==> src/rtl/sum_accumulator_if.sv <==
// Valid/ready sample-in / burst-result-out bundle for sum_accumulator.
// Optional macro SUM_ACC_PARITY_CHECK_EN adds the outParityErr signal.
interface sum_accumulator_if #(
  parameter int unsigned W     = 8,
  parameter int unsigned LEN_W = 4
);
  localparam int unsigned ACC_W = W + 1 + LEN_W;

  logic             inValid;
  logic             inReady;
  logic [W:0]       inSum;
  logic             inIsOdd;
  logic [LEN_W-1:0] burstLen;
  logic             outValid;
  logic             outReady;
  logic [ACC_W-1:0] outAcc;
  logic [LEN_W-1:0] outOddCnt;
`ifdef SUM_ACC_PARITY_CHECK_EN
  logic             outParityErr;

  modport master (
    output inValid, inSum, inIsOdd, burstLen, outReady,
    input  inReady, outValid, outAcc, outOddCnt, outParityErr
  );

  modport slave (
    input  inValid, inSum, inIsOdd, burstLen, outReady,
    output inReady, outValid, outAcc, outOddCnt, outParityErr
  );
`else
  modport master (
    output inValid, inSum, inIsOdd, burstLen, outReady,
    input  inReady, outValid, outAcc, outOddCnt
  );

  modport slave (
    input  inValid, inSum, inIsOdd, burstLen, outReady,
    output inReady, outValid, outAcc, outOddCnt
  );
`endif
endinterface

==> src/rtl/sum_accumulator.sv <==
// Burst reducer behind the adder stage: sums a programmable number of
// (W+1)-bit samples, counts the odd ones, and hands the total downstream.
// Optional macro SUM_ACC_PARITY_CHECK_EN adds a sticky inIsOdd/inSum[0]
// mismatch flag on outParityErr.
module sum_accumulator #(
  parameter int unsigned W     = 8,
  parameter int unsigned LEN_W = 4
) (
  input  logic            clk,
  input  logic            rst_n,
  sum_accumulator_if.slave bus
);
  localparam int unsigned ACC_W = W + 1 + LEN_W;

  typedef enum logic [1:0] {IDLE, ACCUM, DONE} state_t;

  state_t           state, state_next;
  logic [ACC_W-1:0] acc, acc_next;
  logic [LEN_W-1:0] odd_cnt, odd_cnt_next;
  logic [LEN_W-1:0] cnt, cnt_next;
  logic [LEN_W-1:0] len, len_next;
  logic             in_ready;
  logic             out_valid;

  logic             accept_c;
  logic [LEN_W-1:0] first_len_c;

  assign accept_c    = bus.inValid & in_ready;
  // A zero burst length is treated as a single-sample burst.
  assign first_len_c = (bus.burstLen == '0) ? LEN_W'(1) : bus.burstLen;

  // Next-state and datapath update.
  always_comb begin
    state_next   = state;
    acc_next     = acc;
    odd_cnt_next = odd_cnt;
    cnt_next     = cnt;
    len_next     = len;
    case (state)
      IDLE: begin
        if (accept_c) begin
          len_next     = first_len_c;
          acc_next     = ACC_W'(bus.inSum);
          odd_cnt_next = LEN_W'(bus.inIsOdd);
          cnt_next     = LEN_W'(1);
          state_next   = (first_len_c == LEN_W'(1)) ? DONE : ACCUM;
        end
      end
      ACCUM: begin
        if (accept_c) begin
          acc_next     = acc + ACC_W'(bus.inSum);
          odd_cnt_next = odd_cnt + LEN_W'(bus.inIsOdd);
          cnt_next     = cnt + LEN_W'(1);
          if (cnt_next == len) begin
            state_next = DONE;
          end
        end
      end
      DONE: begin
        if (bus.outReady) begin
          state_next = IDLE;
        end
      end
      default: state_next = IDLE;
    endcase
  end

  // State, datapath and registered handshake decodes.
  always_ff @(posedge clk or negedge rst_n) begin
    if (!rst_n) begin
      state     <= IDLE;
      acc       <= '0;
      odd_cnt   <= '0;
      cnt       <= '0;
      len       <= '0;
      in_ready  <= 1'b1;
      out_valid <= 1'b0;
    end else begin
      state     <= state_next;
      acc       <= acc_next;
      odd_cnt   <= odd_cnt_next;
      cnt       <= cnt_next;
      len       <= len_next;
      in_ready  <= (state_next != DONE);
      out_valid <= (state_next == DONE);
    end
  end

  assign bus.inReady   = in_ready;
  assign bus.outValid  = out_valid;
  assign bus.outAcc    = acc;
  assign bus.outOddCnt = odd_cnt;

`ifdef SUM_ACC_PARITY_CHECK_EN
  logic parity_err;

  // Sticky flag: any accepted sample whose odd flag disagrees with its LSB.
  always_ff @(posedge clk or negedge rst_n) begin
    if (!rst_n) begin
      parity_err <= 1'b0;
    end else if (accept_c && (bus.inIsOdd != bus.inSum[0])) begin
      parity_err <= 1'b1;
    end
  end

  assign bus.outParityErr = parity_err;
`endif
endmodule

==> src/flat_wrapper.sv <==
// flat-port wrapper written by rule: the top's interface ports become plain ports
module sum_accumulator_flat 
#(
  parameter int unsigned W     = 8,
  parameter int unsigned LEN_W = 4
)
  (clk, rst_n, bus_inValid, bus_inSum, bus_inIsOdd, bus_burstLen, bus_outReady, bus_inReady, bus_outValid, bus_outAcc, bus_outOddCnt);
  sum_accumulator_if #(.W(W), .LEN_W(LEN_W)) bus_i ();
  input  logic clk;
  input  logic rst_n;
  input wire logic [$bits(bus_i.inValid)-1:0] bus_inValid;
  input wire logic [$bits(bus_i.inSum)-1:0] bus_inSum;
  input wire logic [$bits(bus_i.inIsOdd)-1:0] bus_inIsOdd;
  input wire logic [$bits(bus_i.burstLen)-1:0] bus_burstLen;
  input wire logic [$bits(bus_i.outReady)-1:0] bus_outReady;
  output wire logic [$bits(bus_i.inReady)-1:0] bus_inReady;
  output wire logic [$bits(bus_i.outValid)-1:0] bus_outValid;
  output wire logic [$bits(bus_i.outAcc)-1:0] bus_outAcc;
  output wire logic [$bits(bus_i.outOddCnt)-1:0] bus_outOddCnt;
  assign bus_i.inValid = bus_inValid;
  assign bus_i.inSum = bus_inSum;
  assign bus_i.inIsOdd = bus_inIsOdd;
  assign bus_i.burstLen = bus_burstLen;
  assign bus_i.outReady = bus_outReady;
  assign bus_inReady = bus_i.inReady;
  assign bus_outValid = bus_i.outValid;
  assign bus_outAcc = bus_i.outAcc;
  assign bus_outOddCnt = bus_i.outOddCnt;
  sum_accumulator #(.W(W), .LEN_W(LEN_W)) u_core (.clk(clk), .rst_n(rst_n), .bus(bus_i));
endmodule
==> config.mk <==
export PLATFORM = ihp-sg13g2
export DESIGN_NAME = sum_accumulator_flat
export DESIGN_NICKNAME = d
export VERILOG_FILES = /design/src/rtl/sum_accumulator_if.sv /design/src/rtl/sum_accumulator.sv /design/src/flat_wrapper.sv
export SDC_FILE = /design/constraint.sdc
export NUM_CORES = 1
export LEC_CHECK = 0
export BUFFER_PORTS_ARGS = -buffer_cell sg13g2_buf_2
export CAP_MARGIN = 20
export CORE_MARGIN = 20
export CORE_UTILIZATION = 50
export DETAILED_ROUTE_END_ITERATION = 10
export GPL_ROUTABILITY_DRIVEN = 0
export GPL_TIMING_DRIVEN = 1
export PLACE_DENSITY = 0.72
export SLEW_MARGIN = 40
export SYNTH_ARGS = -nofsm -noshare
export SYNTH_HDL_FRONTEND = slang
export SYNTH_SLANG_ARGS = --single-unit
==> constraint.sdc <==
create_clock -name clk -period 2.7 [get_ports clk]
set_input_delay 0.405 -clock clk [delete_from_list [all_inputs] [get_ports clk]]
set_output_delay 0.405 -clock clk [all_outputs]
set_load 0.01 [all_outputs]
==> Word level (Yosys, flattened, before mapping) <==
Cells that the tools add are included.
Widths: inputs -> output; s select.
{ "word_totals": {"elab_cells": 40, "reg_bits": 29, "out_inout_bits": 19} }
{ "classes": {"bitwise": 1, "reduce_logical": 5, "addsub": 3, "n_mux": 16, "eq_ne": 8} }
{ "op_table": {"columns": ["operator", "n"], "rows": [
  ["$mux 13", 2],
  ["$pmux 13 s2", 1],
  ["$mux 4", 5],
  ["$pmux 4 s2", 2],
  ["$add 13x9->13", 1],
  ["$mux 2", 5],
  ["$pmux 2 s3", 1],
  ["$add 4x1->4", 1],
  ["$add 4x1->4 const B", 1],
  ["$eq 2x2->1 const B", 2],
  ["$eq 4x1->1 const B", 1],
  ["$eq 4x4->1", 1],
  ["$logic_not 4->1", 1],
  ["$ne 2x1->1 const B", 2],
  ["$reduce_and 3->1", 1],
  ["$eq 2x1->1 const B", 1],
  ["$logic_not 2->1", 1],
  ["$ne 2x2->1 const B", 1],
  ["$reduce_and 2->1", 1],
  ["$reduce_bool 2->1", 1],
  ["$and 1x1->1", 1]
]} }

==> Longest topological paths before layout <==
Gate-level depths: netlist of the first run.
{ "logic_depth": {"word_depth": 7, "mapped_depth": 7, "mapped_depth_nobuf": 6} }

==> Worst setup path after synthesis of the first run <==
OpenSTA, ideal clock, no wires.
{ "synth_timing": {"path_type": "input -> register", "startpoint": "in bus_inSum[6]", "endpoint": "reg u_core.acc[11] (netlist: u_core.bus.outAcc[11])", "setup_ps": 122, "path_slack_ps": 1317, "arrival_ps": 1261, "n_path_buf": 1, "cell_stages": 7, "required_ps": 2578, "cell_sequence": "buf_2 o21ai_1 a21oi_1 and2_1 a21oi_1 nor4_1 mux2_1"} }
{ "synth_via": {"elab_chain_cells": 3} }
{ "synth_lines": {"columns": ["item", "line_no", "source"], "rows": [
  ["from (decl)", "flat_wrapper.sv:12", "input wire logic [$bits(bus_i.inSum)-1:0] bus_inSum;"],
  ["$add 13x9->13", "sum_accumulator.sv:51", "acc_next = acc + ACC_W'(bus.inSum);"],
  ["$mux 13", "sum_accumulator.sv:50", "if (accept_c) begin"],
  ["$pmux 13 s2", "sum_accumulator.sv:39", "case (state)"],
  ["to (signal assigned)", "sum_accumulator.sv:80", "acc <= acc_next;"],
  ["to (decl)", "sum_accumulator.sv:18", "logic [ACC_W-1:0] acc, acc_next;"]
]} }
No other way between the ends. The select of a mux whose other input is x is not followed.
A chain may end at the register's enable or synchronous reset.

==> Worst setup path after layout of the first run <==
{ "layout_timing": {"startpoint": "in bus_inSum[0]", "endpoint": "reg u_core.acc[11] (netlist: u_core.bus.outAcc[11])"} }
The elaborated chain is that of the path after synthesis.

==> results.py, run 1 <==
metrics = {
    "timing": {
        "rsz0062_at_grt": "no",
        "fin_setup_tns_ps": 0,
        "fanout_violations": 0,
        "setup_viol": 0,
        "clock_skew_ps": 2.96,
        "period_needed_ps": 1440,
        "drv_slew": 0,
        "fmaxAchievable_mhz": 696,
        "period_share": 0.532,
        "slew-limit-headroom": 0.847,
        "timing.final.hold_violations": 0,
        "tightest_slew_ps": 384,
    },
    "route": {
        "drtPass1Iterations": 4,
        "routed_wl_um": 6180,
        "drtIter0Drc": 79,
        "antenna_left": 0,
        "routedWlPerCell_um": 23.6,
        "via_per_inst": 6.21,
        "vias": 1626,
        "drc": 0,
    },
    "yosys": {
        "synth_fp_nets": 235,
        "syn_area_sq_um": 3250,
        "yosysTopAreaCellShare": 0.422,
        "synth.distinct_cells": 28,
        "synth_area_leaders": "dfrbpq_1 (42%), o21ai_1 (5.9%), xnor2_1 (5.8%), a22oi_1 (5.0%), mux2_1 (4.5%)",
        "syn-instance-count": 217,
        "synth_area_per_cell_sq_um": 15.0,
        "yosys.area.top_type": "dfrbpq_1",
        "synth.yosys.seq_area_share": 0.422,
        "synth_seq_cells": 28,
        "yosysWarnings": 1,
    },
    "worst_setup_path": {
        "slowest_stage": "a221oi_1",
        "criticalPathCategory": "input pin to flip-flop",
        "crit_required_ps": 2780,
        "crit_arrival_ps": 1520,
        "path_max_fanout": 5,
        "cp-start-kind": "input pin",
        "cp-end-kind": "flip-flop",
        "crit_chain": "buf_2 -> a22oi_1 -> or4_1 -> nand3_1 -> a221oi_1 -> nor4_1 -> mux2_1",
        "worst_path_largest_cell_delay_ps": 350,
    },
    "clock_tree": {
        "cts_setup_buffers": 0,
        "clk_latency_ps": 190,
        "cts_sinks": 28,
        "cts_hold_buf": 0,
        "cts_root_buf": "buf_4",
        "cts.clk_slew.worst_paths_ps": 50,
        "cts-htree-levels": 2,
        "cts_buffer_depth": 2,
        "ctsResizeCount": 0,
        "cts_buffers": 5,
        "cts_tree": "built",
    },
    "finish": {
        "fillers": 331,
        "area_growth_pct": 13.1,
        "seq_area_sq_um": 1370,
        "drive_above_1_share": 0.164,
        "multi_input_area_sq_um": 1730,
        "layout.nets": 282,
        "num_antenna_cells": 0,
        "stdcell_count": 262,
    },
    "power_and_ir_drop": {
        "internal-power_mw": 1.22,
        "power_switching_share": 0.330,
        "pwr-share-seq": 0.522,
        "peakVddDrop_uv": 4120,
        "combPwrFrac": 0.394,
        "clockPowerShare": 0.083,
        "power.density_nw_per_um2": 497,
        "leakagePower_nw": 165,
        "netSwitchingPower_mw": 0.603,
    },
    "worst_hold_path": {
        "hold_class": "flip-flop to flip-flop",
    },
    "floorplan": {
        "die_h_um": 121,
        "dieWidth_um": 121,
        "start_util": 0.536,
        "nWellTaps": 0,
        "row_count": 20,
        "coreArea_sq_um": 6060,
        "boundaryPins": 37,
        "die_area_sq_um": 14500,
    },
    "placed_design": {
        "dp_cells": 257,
        "hpwl_um": 4840,
        "port_buffers": 36,
    },
    "global_routing": {
        "grt_pass1_vias": 1684,
        "grt_overflow": 0,
        "grt_pass1_wl_um": 10100,
        "grt_max_degree": 9,
        "groute.usage.overall": 0.0611,
        "antenna_found_initial": 0,
    },
    "flow_run": {
        "cap_violations": 0,
    },
    "status": {
        "run_status": "finished, final reports clean",
    },
}
[state kept, by name, indices dropped and copies added (netlist names)]
signal	cells
u_core.len	4
u_core.bus.outValid	1
u_core.bus.outAcc	13
u_core.cnt	4
u_core.bus.inReady	1
u_core.bus.outOddCnt	4
u_core.state	1
[logic make-up after synthesis]
kind of cell,count (synthesis),share of synthesized area
DFF,28,0.422
and+or+nand+nor,83,0.230
AOI/OAI and AO/OA,59,0.186
buffers and inverters,23,0.0447
xor gates and xnor gates,16,0.0715
muxes,8,0.0447
[critical path: cells and delay by family]
| kind | cells | cell delay (ps) |
|---|---|---|
| multiplexers | 1 | 150 |
| AO/OA/AOI/OAI | 2 | 440 |
| AND/OR/NAND/NOR | 3 | 440 |
| buffers and inverters | 1 | 80 |
[through the flow]
stage / utilization / setup slack [ps] / hold slack [ps] / power (mW) / instance area [sq um]
after floorplan: - / 1320 / 292 / 1.45 / 3250
after global placement: 0.594 / 1110 / 313 / 1.67 / 3600
after detailed placement: 0.594 / 1070 / 315 / 1.68 / 3600
after CTS: 0.606 / 1280 / 328 / 1.84 / 3670
after global routing: 0.606 / 1190 / 349 / 1.96 / 3670
final: 0.606 / 1260 / 323 / 1.83 / 3670
[worst paths after layout]
path,depth (start not counted),slack (ps),startpoint,to
max reg2reg,6,1290,u_core.bus.outAcc[2]$_DFFE_PN0P_,u_core.bus.outAcc[11]$_DFFE_PN0P_
min reg2reg,2,320,u_core.len[0]$_DFFE_PN0P_,u_core.len[0]$_DFFE_PN0P_
min,2,320,u_core.len[0]$_DFFE_PN0P_,u_core.len[0]$_DFFE_PN0P_
min in group asynchronous,1,410,rst_n,u_core.bus.outOddCnt[1]$_DFFE_PN0P_
max in group asynchronous,3,1820,rst_n,u_core.bus.outValid$_DFF_PN0_
max,7,1260,bus_inSum[0],u_core.bus.outAcc[11]$_DFFE_PN0P_
[power by group through the flow]
stage,combinational [mW],clock (mW),sequential (mW)
after floorplan,0.497,0,0.949
after global placement,0.710,0,0.958
after detailed placement,0.720,0,0.964
after CTS,0.725,0.157,0.955
after global routing,0.809,0.170,0.977
final,0.720,0.152,0.954
[placed cells by master (no fill, tap or decap), types with 9 or more instances in the layout]
| cell type | instances |
|---|---|
| xnor2_1 | 13 |
| nor2_1 | 16 |
| a22oi_1 | 15 |
| o21ai_1 | 21 |
| inv_1 | 14 |
| a21o_1 | 9 |
| buf_1 | 13 |
| nor3_1 | 14 |
| nand3_1 | 10 |
| dfrbpq_1 | 28 |
| nand2_1 | 12 |
| a21oi_1 | 12 |
| buf_2 | 36 |
[cell usage after synthesis (all sizes together)]
library cell,instances
a21o,9
a21oi,13
a221oi,1
a22oi,15
and2,4
and3,2
buf,9
dfrbpq,28
inv,14
mux2,8
nand2,12
nand2b,5
nand3,10
nand3b,1
nand4,6
nor2,16
nor2b,3
nor3,14
nor4,2
o21ai,21
or2,4
or3,1
or4,3
xnor2,13
xor2,3
[area by class of cell]
class,instances,share of cell area
Inverter,14,0.0208
Clock buffer,5,0.0198
Multi-Input combinational cell,166,0.471
Timing Repair Buffer,49,0.115
Sequential cell,28,0.374
[metal layers]
| metal | wire [um] | track usage | vias to the layer above |
|---|---|---|---|
| Metal1 | - | - | 884 |
| Metal2 | 3260 | 0.148 | 732 |
| Metal3 | 2870 | 0.102 | 10 |
| Metal4 | 49 | 0 | 0 |
| Metal5 | 0 | 0 | - |
No activity file was read; power rests on OpenSTA's default activity.
==> run 2, diff against run 1 <==
--- a/config.mk
+++ b/config.mk
@@ -5,14 +5,15 @@
 export SDC_FILE = /design/constraint.sdc
 export NUM_CORES = 1
 export LEC_CHECK = 0
+export ABC_AREA = 1
 export BUFFER_PORTS_ARGS = -buffer_cell sg13g2_buf_2
 export CAP_MARGIN = 20
 export CORE_MARGIN = 20
-export CORE_UTILIZATION = 50
+export CORE_UTILIZATION = 49
 export DETAILED_ROUTE_END_ITERATION = 10
 export GPL_ROUTABILITY_DRIVEN = 0
 export GPL_TIMING_DRIVEN = 1
-export PLACE_DENSITY = 0.72
+export PLACE_DENSITY = 0.75
 export SLEW_MARGIN = 40
 export SYNTH_ARGS = -nofsm -noshare
 export SYNTH_HDL_FRONTEND = slang
==> constraint.sdc (replaced) <==
create_clock -name clk -period 1.2 [get_ports clk]
set_input_delay 0.18 -clock clk [delete_from_list [all_inputs] [get_ports clk]]
set_output_delay 0.18 -clock clk [all_outputs]
set_load 0.01 [all_outputs]
==> run 2 against run 1 <==
The run now ends with negative setup slack unresolved. Area after synthesis down 14%. Synthesized cell count down 12%. Design area shrank 4.3%. Setup slack got worse by 1500 ps. Sequential cell count unchanged.
==> results.py, run 2 <==
metrics = {
    "status": {
        "run_status": "finished, violations left",
        "violations": "negative setup slack",
    },
    "power_and_ir_drop": {
        "leakagePower_nw": 136,
        "peakVddDrop_uv": 5900,
        "power.density_nw_per_um2": 1110,
        "power_mw": 3.91,
    },
    "worst_setup_path": {
        "regToRegEndpoint": "u_core.bus.outAcc[10]$_DFFE_PN0P_",
        "crit_chain": "nand2_2 -> o21ai_1 -> nand2_1 -> nand2_2 -> nand2_2 -> nand3_1 -> nand3_1 -> nand2_1 -> nand3_1 -> nand2_2 -> nand3_1 -> nor2b_1 -> buf_1 -> nor3_2",
        "worst_path_largest_cell_delay_ps": 190,
        "crit_arrival_ps": 1500,
        "path_max_fanout": 3,
        "cp-end-kind": "flip-flop",
        "slowest_stage": "dfrbpq_2",
        "criticalPathCategory": "flip-flop to flip-flop",
        "r2r-start": "u_core.bus.outAcc[0]$_DFFE_PN0P_",
        "r2r_setup_slack_ps": -210,
        "cp-start-kind": "flip-flop",
        "crit_required_ps": 1280,
        "r2r_cells": 14,
    },
    "route": {
        "via_per_inst": 5.39,
        "drc": 0,
        "metal4WireLength_um": 153,
        "wl_metal2_um": 3190,
        "antenna_left": 0,
        "drtPass1Iterations": 4,
        "drtIter0Drc": 65,
        "routedWlPerCell_um": 20.6,
        "routed.top_layer": "Metal4",
        "vias": 1460,
        "routed_wl_um": 5580,
        "wl_metal3_um": 2230,
    },
    "yosys": {
        "synth_area_per_cell_sq_um": 14.6,
        "synth_compound_area_frac": 0.110,
        "synth.distinct_cells": 22,
        "yosys.area_share.simple": 0.263,
        "syn-instance-count": 192,
        "synth_fp_nets": 210,
        "yosys.area.top_type": "dfrbpq_1",
        "synth_comb_area_leader": "simple AND/OR/NAND/NOR gates",
        "synth_ff_type": "dfrbpq_1",
        "synth_common_cells": "nand2_1 (40), dfrbpq_1 (28), inv_1 (24), nor2_1 (15), o21ai_1 (14)",
        "synth_xor_xnor_area_share": 0.0672,
        "synth.area.mux_share": 0.0194,
        "synth.yosys.seq_area_share": 0.488,
        "syn_area_sq_um": 2810,
        "yosysTopAreaCellShare": 0.488,
        "yosysWarnings": 1,
        "synth_most_common_cell": "nand2_1",
        "synth_seq_cells": 28,
        "synth_area_leaders": "dfrbpq_1 (49%), nand2_1 (10%), inv_1 (4.7%), o21ai_1 (4.5%), xor2_1 (4.1%)",
    },
    "finish": {
        "utilization": 0.649,
        "area_growth_pct": 25.1,
        "fillers": 300,
        "stdcell_count": 271,
        "largest_reg_flops": 13,
        "layout.nets": 288,
        "num_antenna_cells": 0,
        "final_cell_mix": "buf_2 (40), nand2_1 (39), buf_1 (35)",
        "final_common_cell": "buf_2",
        "drive_above_1_share": 0.214,
    },
    "timing": {
        "tightest_slew_ps": 249,
        "fmaxAchievable_mhz": 707,
        "rsz0062_at_grt": "yes",
        "period_needed_ps": 1410,
        "setup_viol": 6,
        "worst_slack_ps": -215,
        "fin_setup_tns_ps": -798,
        "fanout_violations": 0,
        "clock_skew_ps": 6.79,
        "timing.final.hold_violations": 0,
        "slew-limit-headroom": 0.901,
        "period_share": 1.18,
        "drv_slew": 0,
        "hold_slack_ps": 154,
    },
    "placed_design": {
        "port_buffers": 36,
        "dp_cells": 257,
        "hpwl_um": 4390,
    },
    "global_routing": {
        "antenna_found_initial": 0,
        "grt_pass1_wl_um": 9000,
        "grt_overflow": 0,
        "grt_pass1_vias": 1442,
        "groute.usage.overall": 0.0593,
        "grt_max_degree": 9,
    },
    "worst_hold_path": {
        "hold_class": "input pin to flip-flop",
        "min_path_cells": 3,
        "hold_path.startpoint": "bus_burstLen[0]",
        "whs_endpoint": "u_core.len[0]$_DFFE_PN0P_",
    },
    "clock_tree": {
        "cts_tree": "built",
        "cts_sinks": 28,
        "cts_root_buf": "buf_4",
        "cts_buffer_depth": 2,
        "cts_buffers": 5,
        "cts-htree-levels": 2,
        "cts.clk_slew.worst_paths_ps": 50,
        "cts_hold_buf": 0,
        "clk_latency_ps": 200,
    },
    "floorplan": {
        "row_count": 19,
        "start_util": 0.519,
        "die_h_um": 116,
        "nWellTaps": 0,
        "die_area_sq_um": 13400,
        "coreArea_sq_um": 5410,
        "boundaryPins": 37,
        "dieWidth_um": 116,
    },
    "flow_run": {
        "cap_violations": 0,
    },
}
run 2: cell types whose count changed in the layout (fill, tap and decap cells not counted), sizes merged, moves of 8 or more:
cell	delta
nor3	-9
buf	+26
a21o	-8
xnor2	-8
inv	+11
nand2	+32
run 2: what timing repair did:
| action | CTS | global route |
|---|---|---|
| pin swaps | 4 | 8 |
| resized for setup | 1 | 2 |
| endpoints found under the setup margin | 5 | 7 |
| setup buffers | 9 | 2 |
| hold endpoints to repair | 0 | 0 |
run 2: report_power, final:
| group | internal, mW | switching [mW] | total (mW) |
|---|---|---|---|
| clock network | 0.182 | 0.195 | 0.377 |
| registers | 1.81 | 0.190 | 2.00 |
| logic | 0.714 | 0.820 | 1.53 |
| total | 2.70 | 1.20 | 3.91 |
run 2: area by class of cell:
class	instances	area (sq um)	area share
multi-input cells	138	1310	0.372
repair buffers	72	595	0.169
flip-flops and latches	28	1380	0.392
clock buffers	8	94.3	0.0269
inverters	25	140	0.0398
run 2: layer usage:
layer	vias up	GRT usage
Metal1	802	-
Metal2	629	0.160
Metal3	29	0.0873
Metal4	0	0
Metal5	-	0
run 2: worst max-delay path by stage:
stage                                           startpoint                                 to  slack (ps)  cells past startpoint
after floorplan           u_core.bus.outAcc[0]$_DFFE_PN0P_  u_core.bus.outAcc[12]$_DFFE_PN0P_        -100                     14
after global placement                        bus_inSum[0]  u_core.bus.outAcc[12]$_DFFE_PN0P_        -150                     15
after detailed placement                      bus_inSum[0]  u_core.bus.outAcc[10]$_DFFE_PN0P_        -210                     15
after CTS                 u_core.bus.outAcc[0]$_DFFE_PN0P_  u_core.bus.outAcc[10]$_DFFE_PN0P_        -170                     14
after global routing      u_core.bus.outAcc[0]$_DFFE_PN0P_  u_core.bus.outAcc[10]$_DFFE_PN0P_        -360                     14
final                     u_core.bus.outAcc[0]$_DFFE_PN0P_  u_core.bus.outAcc[10]$_DFFE_PN0P_        -210                     14
run 2: metrics by stage:
step	area, sq um	worst slack (ps)
finish	3510	-215
global route	3510	-357
global placement	3360	-148
CTS	3520	-169
detailed placement	3360	-210
floorplan	2810	-96.9
run 2: cell families after synthesis:
logic type      count (synthesis)
simple gates                   90
buf+inv                        26
xor+xnor                       13
flops                          28
mux                             3
compound gates                 32
run 2: worst max-delay path, delay by kind of cell (launching register included):
kind                   cells  cell delay (ps)
AOI/OAI and AO/OA          1              110
buffers and inverters      1              100
DFF                        1              190
and+or+nand+nor           12              900
==> run 3, diff against run 2 <==
--- a/config.mk
+++ b/config.mk
@@ -14,6 +14,8 @@
 export GPL_ROUTABILITY_DRIVEN = 0
 export GPL_TIMING_DRIVEN = 1
 export PLACE_DENSITY = 0.75
+export RECOVER_POWER = 25
+export SKIP_CTS_REPAIR_TIMING = 1
 export SLEW_MARGIN = 40
 export SYNTH_ARGS = -nofsm -noshare
 export SYNTH_HDL_FRONTEND = slang
==> run 3 against run 2 <==
The flow still finishes with violations (negative setup slack). Setup slack improved by 43 ps. Core utilization decreased by 0.54 points. Clock power increased by 2%. Via count decreased by 1.4%. Sequential share of layout area increased by 0.33 points. Clock skew increased by 0.82 ps. Final cell count decreased by 1.1%. Largest power group unchanged. Highest routed layer unchanged.
==> results.py, run 3 (synthesized netlist as in run 2, its figures left out) <==
metrics = {
    "global_routing": {
        "grt_pass1_wl_um": 8820,
        "groute.usage.overall": 0.0580,
        "antenna_found_initial": 0,
        "grt_max_degree": 9,
        "grt_overflow": 0,
        "grt_pass1_vias": 1409,
    },
    "power_and_ir_drop": {
        "pwr-share-seq": 0.515,
        "power.density_nw_per_um2": 1120,
        "combPwrFrac": 0.387,
        "power_switching_share": 0.306,
        "internal-power_mw": 2.70,
        "netSwitchingPower_mw": 1.19,
        "peakVddDrop_uv": 7750,
        "power_mw": 3.89,
        "leakagePower_nw": 139,
        "clockPowerShare": 0.099,
    },
    "worst_setup_path": {
        "crit_required_ps": 1280,
        "path_max_fanout": 3,
        "r2r_setup_slack_ps": -170,
        "crit_arrival_ps": 1450,
        "worst_path_largest_cell_delay_ps": 190,
        "criticalPathCategory": "flip-flop to flip-flop",
        "cp_num_buf_inv": 0,
        "cpLargestDelayFamily": "simple AND/OR/NAND/NOR gates",
        "cp-start-kind": "flip-flop",
        "cp-end-kind": "flip-flop",
        "slowest_stage": "dfrbpq_2",
        "crit_chain": "nand2_2 -> o21ai_1 -> nand2_1 -> nand2_2 -> nand2_2 -> nand3_1 -> nand3_1 -> nand2_1 -> nand3_1 -> nand2_2 -> nand3_1 -> nor2b_1 -> nor2_1 -> nor2_1",
    },
    "timing": {
        "fmaxAchievable_mhz": 729,
        "tightest_slew_ps": 244,
        "hold_slack_ps": 154,
        "slew-limit-headroom": 0.903,
        "drv_slew": 0,
        "period_needed_ps": 1370,
        "rsz0062_at_grt": "yes",
        "timing.final.hold_violations": 0,
        "setup_viol": 5,
        "fin_setup_tns_ps": -554,
        "clock_skew_ps": 7.62,
        "worst_slack_ps": -172,
        "fanout_violations": 0,
        "period_share": 1.14,
    },
    "floorplan": {
        "die_h_um": 116,
        "die_area_sq_um": 13400,
        "row_count": 19,
        "coreArea_sq_um": 5410,
        "dieWidth_um": 116,
        "start_util": 0.519,
        "nWellTaps": 0,
        "boundaryPins": 37,
    },
    "clock_tree": {
        "cts-htree-levels": 2,
        "cts_buffer_depth": 2,
        "cts.clk_slew.worst_paths_ps": 50,
        "clk_latency_ps": 200,
        "cts_sinks": 28,
        "cts_tree": "built",
        "cts_root_buf": "buf_4",
        "cts_buffers": 5,
    },
    "finish": {
        "layout.nets": 285,
        "final_area_sq_um": 3480,
        "largest_reg_flops": 13,
        "drive_above_1_share": 0.213,
        "area_growth_pct": 24.0,
        "final_common_cell": "buf_2",
        "utilization": 0.644,
        "stdcell_count": 268,
        "final_cell_mix": "buf_2 (39), nand2_1 (38), buf_1 (33)",
        "num_antenna_cells": 0,
    },
    "placed_design": {
        "dpl_cell_area_sq_um": 3360,
        "dp_cells": 257,
        "hpwl_um": 4390,
        "place_ws_ps": -210,
        "port_buffers": 36,
    },
    "route": {
        "routed_wl_um": 5460,
        "routedWlPerCell_um": 20.4,
        "antenna_left": 0,
        "drtPass1Iterations": 4,
        "drc": 0,
        "drtIter0Drc": 57,
        "vias": 1439,
        "via_per_inst": 5.37,
    },
    "flow_run": {
        "cap_violations": 0,
    },
    "status": {
        "violations": "negative setup slack",
        "run_status": "finished, violations left",
    },
    "worst_hold_path": {
        "hold_class": "input pin to flip-flop",
    },
}
[run 3: changes by cell type in the layout (fill, tap and decap cells not counted), sizes merged]
| cell | change |
|---|---|
| buf | -3 |
[run 3: path summary, 6_finish.rpt]
kind / from / to / depth (start not counted)
setup / recovery: u_core.bus.outAcc[0]$_DFFE_PN0P_ / u_core.bus.outAcc[11]$_DFFE_PN0P_ / 14
hold / removal: bus_burstLen[0] / u_core.len[0]$_DFFE_PN0P_ / 3
setup reg to reg: u_core.bus.outAcc[0]$_DFFE_PN0P_ / u_core.bus.outAcc[11]$_DFFE_PN0P_ / 14
hold reg to reg: u_core.bus.outOddCnt[3]$_DFFE_PN0P_ / u_core.bus.outOddCnt[3]$_DFFE_PN0P_ / 1
max in group asynchronous: rst_n / u_core.bus.outAcc[2]$_DFFE_PN0P_ / 2
min in group asynchronous: rst_n / u_core.bus.outAcc[1]$_DFFE_PN0P_ / 1
[run 3: layout make-up]
class                           count  area, sq um
Timing Repair Buffer               69          572
Multi-Input combinational cell    138         1300
Fill cell                         297         1930
Clock buffer                        8         94.3
Inverter                           25          140
Sequential cell                    28         1380
[run 3: worst register-to-register path, stage delays in order, from the launching register on]
cell,delay (ps)
dfrbpq_2,190
nand2_2,60
o21ai_1,110
nand2_1,80
nand2_2,50
nand2_2,40
nand3_1,50
nand3_1,90
nand2_1,60
nand3_1,110
nand2_2,60
nand3_1,110
nor2b_1,120
nor2_1,70
nor2_1,50
[run 3: power groups by stage]
stage | Clock [mW] | Sequential (mW) | Combinational, mW
floorplan | 0 | 2.04 | 0.867
CTS | 0.391 | 2.00 | 1.48
global placement | 0 | 2.01 | 1.44
detailed placement | 0 | 2.02 | 1.47
finish | 0.383 | 2.00 | 1.50
global route | 0.428 | 2.03 | 1.68
[run 3: layer usage]
metal	vias to the layer above	track usage	wire, um
Metal2	622	0.156	3100
Metal3	22	0.0855	2210
Metal1	795	-	-
Metal5	-	0	0
Metal4	0	0	151
